--- src/rtl/sha256_pkg.sv ---
// rtl/sha256_pkg.sv - shared types and constants for the SHA-256 round controller
//
// Purpose: FSM state encoding, round-count defaults, and the SHA-256 initial
// hash values used by the datapath IV mux.
package sha256_pkg;

  typedef enum logic [2:0] {
    ST_IDLE   = 3'd0,
    ST_INIT   = 3'd1,
    ST_ROUND  = 3'd2,
    ST_UPDATE = 3'd3,
    ST_DONE   = 3'd4
  } state_e;

  localparam int NUM_ROUNDS_DEF = 64;
  // Rounds below this index take W directly from the message block.
  localparam int W_MSG_WORDS    = 16;

  localparam logic [31:0] SHA256_IV [8] = '{
    32'h6a09e667, 32'hbb67ae85, 32'h3c6ef372, 32'ha54ff53a,
    32'h510e527f, 32'h9b05688c, 32'h1f83d9ab, 32'h5be0cd19
  };

endpackage

--- src/rtl/sha256_round_cnt.sv ---
// rtl/sha256_round_cnt.sv - clear/enable round counter with terminal-count flag
//
// Purpose: counts compression rounds; tc marks the last round.
// Ports:
//   CLK   in   clock, rising edge
//   RST   in   synchronous active-high reset
//   clr   in   clear count to 0 (has priority over en)
//   en    in   increment count
//   count out  current round number
//   tc    out  count == NUM_ROUNDS-1
module sha256_round_cnt
  import sha256_pkg::*;
#(
  parameter int NUM_ROUNDS = NUM_ROUNDS_DEF,
  parameter int IDX_W      = 6
) (
  input  logic             CLK,
  input  logic             RST,
  input  logic             clr,
  input  logic             en,
  output logic [IDX_W-1:0] count,
  output logic             tc
);

  logic [IDX_W-1:0] count_q;
  logic [IDX_W-1:0] count_d;

  always_comb begin
    count_d = count_q;
    if (clr) begin
      count_d = '0;
    end else if (en) begin
      count_d = count_q + 1'b1;
    end
  end

  always_ff @(posedge CLK) begin
    if (RST) begin
      count_q <= '0;
    end else begin
      count_q <= count_d;
    end
  end

  assign count = count_q;
  assign tc    = (count_q == IDX_W'(NUM_ROUNDS - 1));

endmodule

--- src/rtl/sha256_round_ctrl.sv ---
// rtl/sha256_round_ctrl.sv - SHA-256 block/round sequencing FSM
//
// Purpose: accepts message blocks, issues IV/working-register loads, steps the
// compression rounds, triggers H accumulation and presents the final digest.
// Ports:
//   CLK, RST              clock / synchronous active-high reset
//   blk_valid/first/last  block handshake from the padder; blk_ready back
//   abort                 synchronous cancel, returns to IDLE
//   iv_load, wk_load      H/working-register load strobes
//   round_en, round_idx   round strobe and K/W index; w_sel picks W source
//   h_update              H accumulation strobe
//   digest_valid/ready    final digest handshake
//   busy                  not IDLE
// All outputs are flops computed from the next state, so no input reaches an
// output combinationally.
module sha256_round_ctrl
  import sha256_pkg::*;
#(
  parameter int NUM_ROUNDS = NUM_ROUNDS_DEF,
  parameter int IDX_W      = 6
) (
  input  logic             CLK,
  input  logic             RST,
  input  logic             blk_valid,
  input  logic             blk_first,
  input  logic             blk_last,
  output logic             blk_ready,
  input  logic             abort,
  output logic             iv_load,
  output logic             wk_load,
  output logic             round_en,
  output logic [IDX_W-1:0] round_idx,
  output logic             w_sel,
  output logic             h_update,
  output logic             digest_valid,
  input  logic             digest_ready,
  output logic             busy
);

  state_e state_q, state_d;
  logic   first_q, first_d;
  logic   last_q, last_d;

  logic             blk_ready_q, iv_load_q, wk_load_q, round_en_q;
  logic [IDX_W-1:0] round_idx_q;
  logic             w_sel_q, h_update_q, digest_valid_q, busy_q;

  logic             cnt_clr, cnt_en, cnt_tc;
  logic [IDX_W-1:0] cnt;
  logic [IDX_W-1:0] idx_next;

  // Held at zero outside ROUND, so every ROUND pass starts from round 0;
  // stops at the terminal count so it never wraps.
  assign cnt_clr = (state_q != ST_ROUND);
  assign cnt_en  = (state_q == ST_ROUND) && !cnt_tc;

  sha256_round_cnt #(
    .NUM_ROUNDS (NUM_ROUNDS),
    .IDX_W      (IDX_W)
  ) u_round_cnt (
    .CLK   (CLK),
    .RST   (RST),
    .clr   (cnt_clr),
    .en    (cnt_en),
    .count (cnt),
    .tc    (cnt_tc)
  );

  always_comb begin
    state_d = state_q;
    first_d = first_q;
    last_d  = last_q;
    if (abort) begin
      state_d = ST_IDLE;
      first_d = 1'b0;
      last_d  = 1'b0;
    end else begin
      case (state_q)
        ST_IDLE: begin
          if (blk_valid) begin
            first_d = blk_first;
            last_d  = blk_last;
            state_d = ST_INIT;
          end
        end
        ST_INIT:   state_d = ST_ROUND;
        ST_ROUND:  if (cnt_tc) state_d = ST_UPDATE;
        ST_UPDATE: state_d = last_q ? ST_DONE : ST_IDLE;
        ST_DONE:   if (digest_ready) state_d = ST_IDLE;
        default:   state_d = ST_IDLE;
      endcase
    end
  end

  // Counter value seen in the next cycle when that cycle is a ROUND cycle:
  // ROUND is entered only from INIT (count 0) or continues from ROUND (+1).
  assign idx_next = (state_q == ST_ROUND) ? cnt + 1'b1 : '0;

  always_ff @(posedge CLK) begin
    if (RST) begin
      state_q        <= ST_IDLE;
      first_q        <= 1'b0;
      last_q         <= 1'b0;
      blk_ready_q    <= 1'b1;
      iv_load_q      <= 1'b0;
      wk_load_q      <= 1'b0;
      round_en_q     <= 1'b0;
      round_idx_q    <= '0;
      w_sel_q        <= 1'b0;
      h_update_q     <= 1'b0;
      digest_valid_q <= 1'b0;
      busy_q         <= 1'b0;
    end else begin
      state_q        <= state_d;
      first_q        <= first_d;
      last_q         <= last_d;
      blk_ready_q    <= (state_d == ST_IDLE);
      iv_load_q      <= (state_d == ST_INIT) && first_d;
      wk_load_q      <= (state_d == ST_INIT);
      round_en_q     <= (state_d == ST_ROUND);
      round_idx_q    <= (state_d == ST_ROUND) ? idx_next : '0;
      w_sel_q        <= (state_d == ST_ROUND) && (idx_next >= IDX_W'(W_MSG_WORDS));
      h_update_q     <= (state_d == ST_UPDATE);
      digest_valid_q <= (state_d == ST_DONE);
      busy_q         <= (state_d != ST_IDLE);
    end
  end

  assign blk_ready    = blk_ready_q;
  assign iv_load      = iv_load_q;
  assign wk_load      = wk_load_q;
  assign round_en     = round_en_q;
  assign round_idx    = round_idx_q;
  assign w_sel        = w_sel_q;
  assign h_update     = h_update_q;
  assign digest_valid = digest_valid_q;
  assign busy         = busy_q;

endmodule

--- config.mk ---
export PLATFORM = ihp-sg13g2
export DESIGN_NAME = sha256_round_ctrl
export DESIGN_NICKNAME = d
export VERILOG_FILES = /design/src/rtl/sha256_pkg.sv /design/src/rtl/sha256_round_cnt.sv /design/src/rtl/sha256_round_ctrl.sv
export SDC_FILE = /design/constraint.sdc
export NUM_CORES = 1
export LEC_CHECK = 0
export BUFFER_PORTS_ARGS = -buffer_cell sg13g2_buf_4
export CAP_MARGIN = 20
export CORE_AREA = 17 17 80 83
export CTS_BUF_LIST = sg13g2_buf_4
export DETAILED_ROUTE_END_ITERATION = 10
export DIE_AREA = 0 0 97 100
export PLACE_DENSITY = 0.84
export SYNTH_ARGS = -nofsm -noshare
export SYNTH_HDL_FRONTEND = slang
export SYNTH_SLANG_ARGS = --single-unit
--- constraint.sdc ---
create_clock -name CLK -period 0.9 [get_ports CLK]
set_clock_uncertainty 0.05 [all_clocks]
set_input_delay 0.135 -clock CLK [delete_from_list [all_inputs] [get_ports CLK]]
set_output_delay 0.135 -clock CLK [all_outputs]
set_load 0.005 [all_outputs]
==> results of run 1 <==
==> worst paths after layout <==
check | from | end | slack, ns | cells after the start
worst max register to register | u_round_cnt.count[1]$_SDFFE_PP0P_ | u_round_cnt.count[4]$_SDFFE_PP0P_ | 0.02 | 3
worst max-delay path | u_round_cnt.count[1]$_SDFFE_PP0P_ | u_round_cnt.count[4]$_SDFFE_PP0P_ | 0.02 | 3
worst min-delay path | blk_first | iv_load$_SDFF_PP0_ | 0.05 | 3
worst min register to register | last_q$_SDFFE_PP0P_ | last_q$_SDFFE_PP0P_ | 0.28 | 2
==> logic make-up after synthesis <==
family | synth area share, %
AOI/OAI and AO/OA | 6.19
xor gates and xnor gates | 4.13
buffers and inverters | 1.55
DFF | 64.1
other | 0.413
and+or+nand+nor | 23.6
==> worst max-delay path, stage by stage, from the launching register on <==
cell and delay (ns):
dfrbpq_2 0.22, and4_2 0.23, nand3b_1 0.14, and4_1 0.13
==> synthesized netlist by cell type <==
library cell   n
xor2_1         2
and2_1         3
or2_2          1
o21ai_1        6
nand4_1        5
nand2_1        4
nand2_2        1
nor3_1         4
nand2b_1       1
inv_1          5
and4_1         4
xnor2_1        3
nor2b_1        3
dfrbpq_1      23
nand3b_1       3
a21oi_1        6
nor2_1        11
nor3_2         1
nand3_1        2
tiehi          1
==> flip-flops by register name, indices dropped and copies added, names as in the netlist <==
register,count
wk_load,1
digest_valid,1
h_update,1
round_en,1
iv_load,1
round_idx,6
w_sel,1
last_q,1
busy,1
u_round_cnt.count,6
state_q,2
blk_ready,1
==> per-layer routing <==
metal | vias up | routed length, microns | track usage [%] | share of wire [%]
Metal1 | 414 | - | - | -
Metal2 | 338 | 1820 | 14.5 | 62
Metal3 | 25 | 1050 | 5.51 | 36
Metal4 | 0 | 74 | 0 | 2.5
Metal5 | - | 0 | 0 | 0
==> timing repair <==
item	4_1_cts	5_1_grt
pin swaps	1	2
endpoints found under the setup margin	1	14
resized for setup	0	9
setup buffers	1	0
==> power by group through the flow <==
stage	Sequential [mW]	Combinational, mW	Clock [mW]
after floorplan	1.41	0.0286	0
after global placement	1.41	0.0626	0
after detailed placement	1.41	0.0644	0
after CTS	1.39	0.0648	0.433
after global routing	1.39	0.0755	0.474
final	1.40	0.0682	0.423
==> through the flow <==
stage	hold slack, ns	TNS, ns
after global routing	0.0484	-0.0565
after CTS	0.0529	0
final	0.0546	0
after floorplan	0.169	0
after global placement	0.250	0
after detailed placement	0.256	0
==> final cells by class <==
type | count | area share, %
clock buffer | 5 | 3.04
clock inverter | 1 | 0.228
inverter | 5 | 1.14
multi-input combinational | 60 | 25.7
sequential | 23 | 47.5
tie | 23 | 7.00
timing repair buffer | 29 | 15.4
==> metrics.md, run 1 <==
| Metric | Value |
|---|---|
| Initial antenna violation count | 0 |
| Post-synth cell types | 20 |
| Maxcap violations | 0 |
| Data arrival, critical path | 0.91 ns |
| RSZ-0062 raised after global routing | true |
| Share of cells above drive strength 1 | 26.7% |
| CP max FO | 5 |
| Routed Antenna Nets | 0 |
| Clock share of power | around 22% |
| Post-DP HPWL | between 2 and 2.5 mm |
| Actual slew at the worst max-slew pin | about 0.19 ns |
| LEAKAGE | 102 nW |
| Leading cell type in the layout, fill and taps excluded | buf_4 |
| DR pass1 iterations | 4 |
| FF+latch count, synth | 23 |
| Depth of the CTS H-tree | 2 |
| Number of port buffers | 20 |
| Congestion Overflow GR | 0 |
| Max Root-Sink Buffers | 2 |
| CTS tree | done |
| PwrDens | 791 mW/mm^2 |
| First-pass GRT wire length | 4.57 mm |
| Die Area | around 0.0097 sq mm |
| # IOs | 21 |
| Total core area | between 0.003 and 0.004 sq mm |
| Num CTS Buffers | 5 |
| Cells after Synth | 89 |
| Warnings from Yosys | 1 |
| Non-Filler Instances | approximately 150 |
| Filler cell count | around 180 |
| Area of the multi-input gates | 613 sq um |
| Final WL | just under 3 mm |
| CP Capture Type | register |
| Dpl cells | 139 |
| DRC | 0 |
| Largest net degree at the start of global routing | 8 |
| Reg area | roughly 0.0011 sq mm |
| Placed Area | 0.00228 sq mm |
| Fin crit period | between 0.8 and 0.9 ns |
| CP Class | reg -> reg |
| Initial Util | a little under half |
| Die Y | around 100 microns |
| Yosys top cell by area | dfrbpq_1 |
| Synth top area cells | dfrbpq_1 64%, nor2_1 4.5%, and4_1 3.3%, nand4_1 3.1%, a21oi_1 3.1% |
| Switching pwr | ~0.26 mW |
| Final Hold Violating Endpoints | 0 |
| CTS Sinks | 23 |
| Fraction of power consumed by combinational cells | about 3.6% |
| Dpl ws | between 0.003 and 0.004 ns |
| WL/cell | 20.2 microns |
| Period utilization | between 90% and 100% |
| HP Class | in -> reg |
| Routed vias/inst | ~5.3 |
| Post-layout net count | roughly 150 |
| Synth Area per Inst | 19.8 sq um |
| Final total power | around 1.9 mW |
| Slew Limit Fails | 0 |
| WP data required | around 0.94 ns |
| Layout area overhead | 35.7% |
| Site row count | 16 |
| Worst setup SP type | register |
| Detailed Route Iter0 Violations | 58 |
| Tap Cells | 0 |
| Clock slew at reported path FFs | roughly 0.050 ns |
| Final setup fails | 0 |
| Clk Latency, worst-skew pair | between 0.15 and 0.2 ns |
| Setup WS post-layout | 0.0231 ns |
| Synth Cell Area | around 0.0018 sq mm |
| Switching part of the total | between 10% and 20% |
| Max VDD drop | approximately 4.5 mV |
| ANT cells | 0 |
| Post-synth top area share | 64.1% |
| Max-fanout violation count | 0 |
| Post-synthesis sequential area ratio | approximately 64% |
| Final core utilization | 63.2% |
| GP Congestion | around 0.44 |
| Status | finished, final reports clean |
| Vias in the first global route | ~750 |
| CTS Hold Bufs | 0 |
| Die width | about 97 microns |
| Internal cell power | 1.63 mW |
| Design area | 0.00239 sq mm |
| Clk root buf | buf_4 |
| GR Util All Layers | 4.66% |
| Sequential share of power | 74.0% |
| Headroom to the max-slew limit | approximately 93% |
| Most frequent cells in the layout | 26 x buf_4, 23 x tiehi, 20 x dfrbpq_1 |
| Fmax | 1140 MHz |
| Vias | 777 |
Note: power is estimated with default switching activity, not from simulation.
==> run 2, diff against run 1 <==
--- a/config.mk
+++ b/config.mk
@@ -11,7 +11,8 @@
 export CTS_BUF_LIST = sg13g2_buf_4
 export DETAILED_ROUTE_END_ITERATION = 10
 export DIE_AREA = 0 0 97 100
-export PLACE_DENSITY = 0.84
+export PLACE_DENSITY = 0.81
+export REMOVE_ABC_BUFFERS = 1
 export SYNTH_ARGS = -nofsm -noshare
 export SYNTH_HDL_FRONTEND = slang
 export SYNTH_SLANG_ARGS = --single-unit
==> constraint.sdc (replaced) <==
create_clock -name CLK -period 1 [get_ports CLK]
set_clock_uncertainty 0.05 [all_clocks]
set_input_delay 0.15 -clock CLK [delete_from_list [all_inputs] [get_ports CLK]]
set_output_delay 0.15 -clock CLK [all_outputs]
set_load 0.005 [all_outputs]
==> run 2 against run 1 <==
Global-route usage fell by 0.52 points. Largest power group unchanged. Critical path type unchanged. Largest cell class unchanged. Clock power is 12% lower. Wire length decreased by 9.6%. First-iteration DRC count down 8.6%.
==> metrics.md, run 2 (synthesis gave the netlist of run 1 again) <==
| Metric | Value |
|---|---|
| Status | finished, final reports clean |
| Final WL | approximately 2.7 mm |
| Post-layout net count | 150 |
| Critical Path Start | digest_valid$_SDFF_PP0_ |
| Share of cells above drive strength 1 | around a fifth |
| Routed Antenna Nets | 0 |
| CP Class | reg -> reg |
| Leading cell type in the layout, fill and taps excluded | buf_4 |
| Slew Limit Fails | 0 |
| First-pass GRT wire length | between 4 and 5 mm |
| CTS tree | done |
| WL/cell | ~19 microns |
| Period utilization | between 90% and 100% |
| # IOs | 21 |
| Tap Cells | 0 |
| Vias | roughly 760 |
| Congestion Overflow GR | 0 |
| PwrDens | a little over 700 mW/mm^2 |
| Routed vias/inst | between 5 and 6 |
| Final total power | roughly 1.7 mW |
| R2r endpoint | last_q$_SDFFE_PP0P_ |
| R2R setup slack | 0.09 ns |
| Site row count | 16 |
| R2r startpoint | digest_valid$_SDFF_PP0_ |
| Total core area | around 0.0038 sq mm |
| Worst Hold End | iv_load$_SDFF_PP0_ |
| Max Root-Sink Buffers | 2 |
| Die Y | approximately 100 microns |
| Fin crit period | approximately 0.91 ns |
| CTS Sinks | 23 |
| CP max FO | 5 |
| LEAKAGE | around 100 nW |
| Dpl ws | 0.103 ns |
| HP Class | in -> reg |
| Most frequent cells in the layout | 25 x buf_4, 23 x tiehi, 22 x dfrbpq_1 |
| Data arrival, critical path | about 0.92 ns |
| RSZ-0062 raised after global routing | false |
| Initial antenna violation count | 0 |
| Hold Path Origin | blk_first |
| Fmax | between 1000 and 1500 MHz |
| CP delay by family, top | simple AND/OR/NAND/NOR gates |
| Max-fanout violation count | 0 |
| Maxcap violations | 0 |
| ANT cells | 0 |
| Resized Gates After CTS | 0 |
| Post-DP HPWL | between 2 and 2.5 mm |
| Area of the multi-input gates | 597 sq um |
| CP Cell Sequence | buf_1 > nor3_1 > nand4_1 > o21ai_1 |
| Final setup fails | 0 |
| Setup bufs post-CTS | 0 |
| Setup_tns | 0 ns |
| Final Hold Violating Endpoints | 0 |
| Actual slew at the worst max-slew pin | 0.194 ns |
| DRC | 0 |
| GP Congestion | roughly 0.44 |
| Die Area | between 0.009 and 0.01 sq mm |
| Filler cell count | ~190 |
| Die width | just under 100 microns |
| Headroom to the max-slew limit | between 90% and 100% |
| Number of port buffers | 20 |
| Largest net degree at the start of global routing | 8 |
| Reg area | 0.00113 sq mm |
| Max stage delay on crit path | 0.22 ns |
| Initial Util | 46.6% |
| Vias in the first global route | ~760 |
| Layout area overhead | 32.2% |
| Worst Hold Depth | 3 |
| Slowest stage cell, crit path | dfrbpq_1 |
| Setup WS post-layout | between 0.09 and 0.1 ns |
| Depth of the CTS H-tree | 2 |
| WP buf/inv | 1 |
| Clock slew at reported path FFs | 0.04 ns |
| Clk root buf | buf_4 |
| Clk Latency, worst-skew pair | 0.19 ns |
| WP data required | between 1 and 1.5 ns |
| DR pass1 iterations | 4 |
| Detailed Route Iter0 Violations | between 50 and 60 |
| Num CTS Buffers | 5 |
| Max VDD drop | 2.66 mV |
| GR Util All Layers | 4.13% |
| Worst setup SP type | register |
| CTS Hold Bufs | 0 |
| R2R cell count | 4 |
| CP Capture Type | register |
run 2: worst max-delay path by stage:
stage	depth (start not counted)	endpoint
2_1_floorplan	3	state_q[0]$_SDFF_PP0_
3_3_place_gp	3	state_q[0]$_SDFF_PP0_
3_5_place_dp	3	u_round_cnt.count[4]$_SDFFE_PP0P_
4_1_cts	3	round_idx[5]$_SDFF_PP0_
5_1_grt	4	busy$_SDFF_PP0_
6_report	4	last_q$_SDFFE_PP0P_
run 2: power breakdown:
group | switching (mW) | total (mW) | internal (mW)
Clock | 0.184 | 0.371 | 0.187
Sequential | 0.00466 | 1.26 | 1.25
Combinational | 0.0293 | 0.0571 | 0.0278
Total | 0.218 | 1.68 | 1.47
run 2: worst register-to-register path, stage by stage, from the launching register on:
cell and delay, ns:
dfrbpq_1 0.22, buf_1 0.13, nor3_1 0.18, nand4_1 0.15, o21ai_1 0.05
run 2: per-stage QoR:
stage | utilization [%] | hold slack, ns | std cells | area (sq um)
global placement | 59.5 | 0.253 | 136 | 2240
global route | 61.6 | 0.0639 | 142 | 2320
finish | 61.6 | 0.0640 | 142 | 2320
floorplan | - | 0.184 | 111 | 1920
CTS | 61.5 | 0.0623 | 142 | 2320
detailed placement | 59.5 | 0.257 | 136 | 2240
run 2: cell type report:
type,count,share of cell area [%]
clock inverters,1,0.234
tie cells,23,7.18
flip-flops and latches,23,48.6
repair buffers,25,14.1
inverters,5,1.17
multi-input cells,60,25.7
clock buffers,5,3.12
run 2: routing by layer:
metal,global-route usage [%],routed length [microns],vias to the layer above
Metal5,0,0,-
Metal4,0,53,0
Metal3,5.73,1040,21
Metal2,11.7,1570,328
Metal1,-,-,412
==> run 3, diff against run 2 <==
--- a/config.mk
+++ b/config.mk
@@ -5,13 +5,14 @@
 export SDC_FILE = /design/constraint.sdc
 export NUM_CORES = 1
 export LEC_CHECK = 0
+export ABC_AREA = 1
 export BUFFER_PORTS_ARGS = -buffer_cell sg13g2_buf_4
 export CAP_MARGIN = 20
 export CORE_AREA = 17 17 80 83
 export CTS_BUF_LIST = sg13g2_buf_4
 export DETAILED_ROUTE_END_ITERATION = 10
 export DIE_AREA = 0 0 97 100
-export PLACE_DENSITY = 0.81
+export PLACE_DENSITY = 0.83
 export REMOVE_ABC_BUFFERS = 1
 export SYNTH_ARGS = -nofsm -noshare
 export SYNTH_HDL_FRONTEND = slang
==> run 3 against run 2 <==
The flow now finishes with violations (negative setup slack). Synthesized cell count increased by 10%. Final cell count is 13% higher. Via count grew 5.3%. Non-clock buffer count is 10 higher. Count of clock-buffer cells in the layout unchanged. Core utilization rose by 5.5 points. Worst hold slack is essentially flat. Critical path type unchanged.
==> metrics.md, run 3 <==
| Metric | Value |
|---|---|
| Status | finished, violations left |
| Failing checks | negative setup slack |
| Synth Cell Area | roughly 0.0018 sq mm |
| Post-synth top area share | 64.5% |
| Max stage delay on crit path | roughly 0.19 ns |
| Most common cell in the netlist | dfrbpq_1 |
| Total core area | approximately 0.0038 sq mm |
| WP data required | a little over 1 ns |
| CTS Hold Bufs | 0 |
| Num CTS Buffers | 5 |
| Clock share of power | 21.2% |
| CP Capture Type | register |
| Complex-gate fraction of the synthesized area | under 10% |
| Dpl ws | -0.0387 ns |
| Cells after Synth | approximately 100 |
| GP Congestion | 0.476 |
| Fin crit period | 1.05 ns |
| Most frequent cells in the layout | 26 x buf_4, 24 x tiehi, 21 x dfrbpq_1 |
| Actual slew at the worst max-slew pin | 0.188 ns |
| Detailed Route Iter0 Violations | 63 |
| Slowest stage cell, crit path | dfrbpq_1 |
| ANT cells | 0 |
| Routed vias/inst | 5.01 |
| Leading cell type in the layout, fill and taps excluded | buf_4 |
| CTS tree | done |
| Final WL | just over 3 mm |
| Post-synth cell types | 19 |
| Vias in the first global route | 786 |
| Headroom to the max-slew limit | between 90% and 100% |
| Maxcap violations | 0 |
| Setup_tns | -0.167 ns |
| Vias | 801 |
| Depth of the CTS H-tree | 2 |
| Initial antenna violation count | 0 |
| CP Class | reg -> reg |
| Data arrival, critical path | 1.06 ns |
| CTS Sinks | 24 |
| WL/cell | about 19 microns |
| Multiplexer share of the synthesized area | 0% |
| DRC | 0 |
| Post-DP HPWL | 2.37 mm |
| R2R cell count | 8 |
| Initial Util | approximately half |
| Slew Limit Fails | 0 |
| Post-synthesis sequential area ratio | 64.5% |
| Final Hold Violating Endpoints | 0 |
| Switching part of the total | a little over an eighth |
| LEAKAGE | 94.1 nW |
| Largest family of logic cells by synthesized area | simple AND/OR/NAND/NOR gates |
| RSZ-0062 raised after global routing | true |
| Yosys top cell by area | dfrbpq_1 |
| Tap Cells | 0 |
| Clock slew at reported path FFs | roughly 0.04 ns |
| Switching pwr | roughly 0.23 mW |
| Fmax | around 950 MHz |
| Hold_ws | around 0.064 ns |
| Routed Antenna Nets | 0 |
| Max-fanout violation count | 0 |
| Die width | roughly 97 microns |
| Synth Area per Inst | 18.6 sq um |
| # IOs | 21 |
| Final total power | about 1.8 mW |
| CP max FO | 3 |
| Site row count | 16 |
| Max Root-Sink Buffers | 2 |
| FF+latch count, synth | 24 |
| Clk Latency, worst-skew pair | about 0.19 ns |
| Worst setup SP type | register |
| Post-layout net count | between 150 and 200 |
| Ys flop type | dfrbpq_1 |
| Die Area | between 0.009 and 0.01 sq mm |
| Warnings from Yosys | 1 |
| Layout area overhead | 38.9% |
| Sequential share of power | around 75% |
| Share of cells above drive strength 1 | around a third |
| Die Y | about 100 microns |
| HP Class | in -> reg |
| PwrDens | 697 mW/mm^2 |
| CP Cell Sequence | nand2_2 > buf_1 > nor2_2 > nand3_1 > buf_2 > nand2_2 > nand2_2 > a21oi_1 |
| Setup WS post-layout | -0.0521 ns |
| Clk root buf | buf_4 |
| Final setup fails | 7 |
| Largest net degree at the start of global routing | 8 |
| Period utilization | 105% |
| Commonest cells in the netlist | 24 x dfrbpq_1, 13 x inv_1, 13 x nor2_1 |
| Internal cell power | approximately 1.5 mW |
| GR Util All Layers | 4.65% |
| Synth top area cells | dfrbpq_1 65%, nor2_1 5.2%, a21oi_1 5.0%, inv_1 3.9%, nand2_1 3.2% |
| Cell repeated most along the worst path | nand2_2 |
| Fraction of power consumed by combinational cells | under 10% |
| Simple-Gate Fraction of Synth Area | a little over a fifth |
| Congestion Overflow GR | 0 |
| Number of port buffers | 20 |
| Post-synthesis xor/xnor area fraction | under 10% |
| First-pass GRT wire length | 4.62 mm |
| Worst Hold Depth | 2 |
| Max VDD drop | 3.90 mV |
| DR pass1 iterations | 4 |
[run 3: cell count changes after synthesis, moves of 2 or more]
cell     delta
inv_1       +8
nand2_1     +4
and2_1      -3
nor3_1      -3
nand3_1     +3
and4_1      -4
nor2_2      +3
nor2_1      +2
o21ai_1     -4
a21oi_1     +4
xor2_1      -2
nand4_1     -2
[run 3: final cells by class]
type	count	area, sq um
clock buffer	5	72.6
inverter	14	90.7
sequential	24	1180
fill	177	1240
timing repair buffer	35	410
tie	24	174
multi-input combinational	58	602
[run 3: through the flow]
stage	std cells	util, %	instance area [sq um]
final	160	67.1	2530
after global placement	149	62.1	2340
after global routing	160	67.1	2530
after detailed placement	149	62.1	2340
after CTS	156	64.6	2440
after floorplan	120	-	1980
[run 3: metal layers]
layer | up-vias | track usage (%) | wire length, microns
Metal1 | 433 | - | -
Metal3 | 22 | 6.19 | 1130
Metal4 | 0 | 0 | 148
Metal2 | 346 | 13.5 | 1810
Metal5 | - | 0 | 0
[run 3: cell families after synthesis]
| family | count (synthesis) |
|---|---|
| other | 1 |
| buffers and inverters | 15 |
| AOI/OAI and AO/OA | 12 |
| xor gates and xnor gates | 3 |
| and+or+nand+nor | 43 |
| DFF | 24 |
[run 3: timing repair]
item                       in CTS  in global routing
gates resized for setup         2                 18
setup endpoints to repair       4                 20
setup buffers                   2                  4
pin swaps                       1                 10
[run 3: power groups by stage]
| stage | Sequential [mW] | Clock, mW | Combinational, mW |
|---|---|---|---|
| 3_3_place_gp | 1.33 | 0 | 0.0662 |
| 2_1_floorplan | 1.33 | 0 | 0.0314 |
| 5_1_grt | 1.32 | 0.415 | 0.0802 |
| 3_5_place_dp | 1.33 | 0 | 0.0673 |
| 6_report | 1.32 | 0.374 | 0.0717 |
| 4_1_cts | 1.32 | 0.383 | 0.0678 |
[run 3: worst paths after layout]
check                           slack [ns]                 endpoint                         startpoint
worst max-delay path                 -0.05         w_sel$_SDFF_PP0_  u_round_cnt.count[0]$_SDFFE_PP0P_
worst min-delay path                  0.06  digest_valid$_SDFF_PP0_                                RST
worst max register to register       -0.05         w_sel$_SDFF_PP0_  u_round_cnt.count[0]$_SDFFE_PP0P_
worst min register to register        0.26      last_q$_SDFFE_PP0P_                last_q$_SDFFE_PP0P_
[run 3: worst max-delay path: cells and delay by family, from the launching register on]
kind | cells | cell delay (ns)
AND/OR/NAND/NOR | 5 | 0.38
AO/OA/AOI/OAI | 1 | 0.07
buffers and inverters | 2 | 0.23
flip-flops | 1 | 0.19
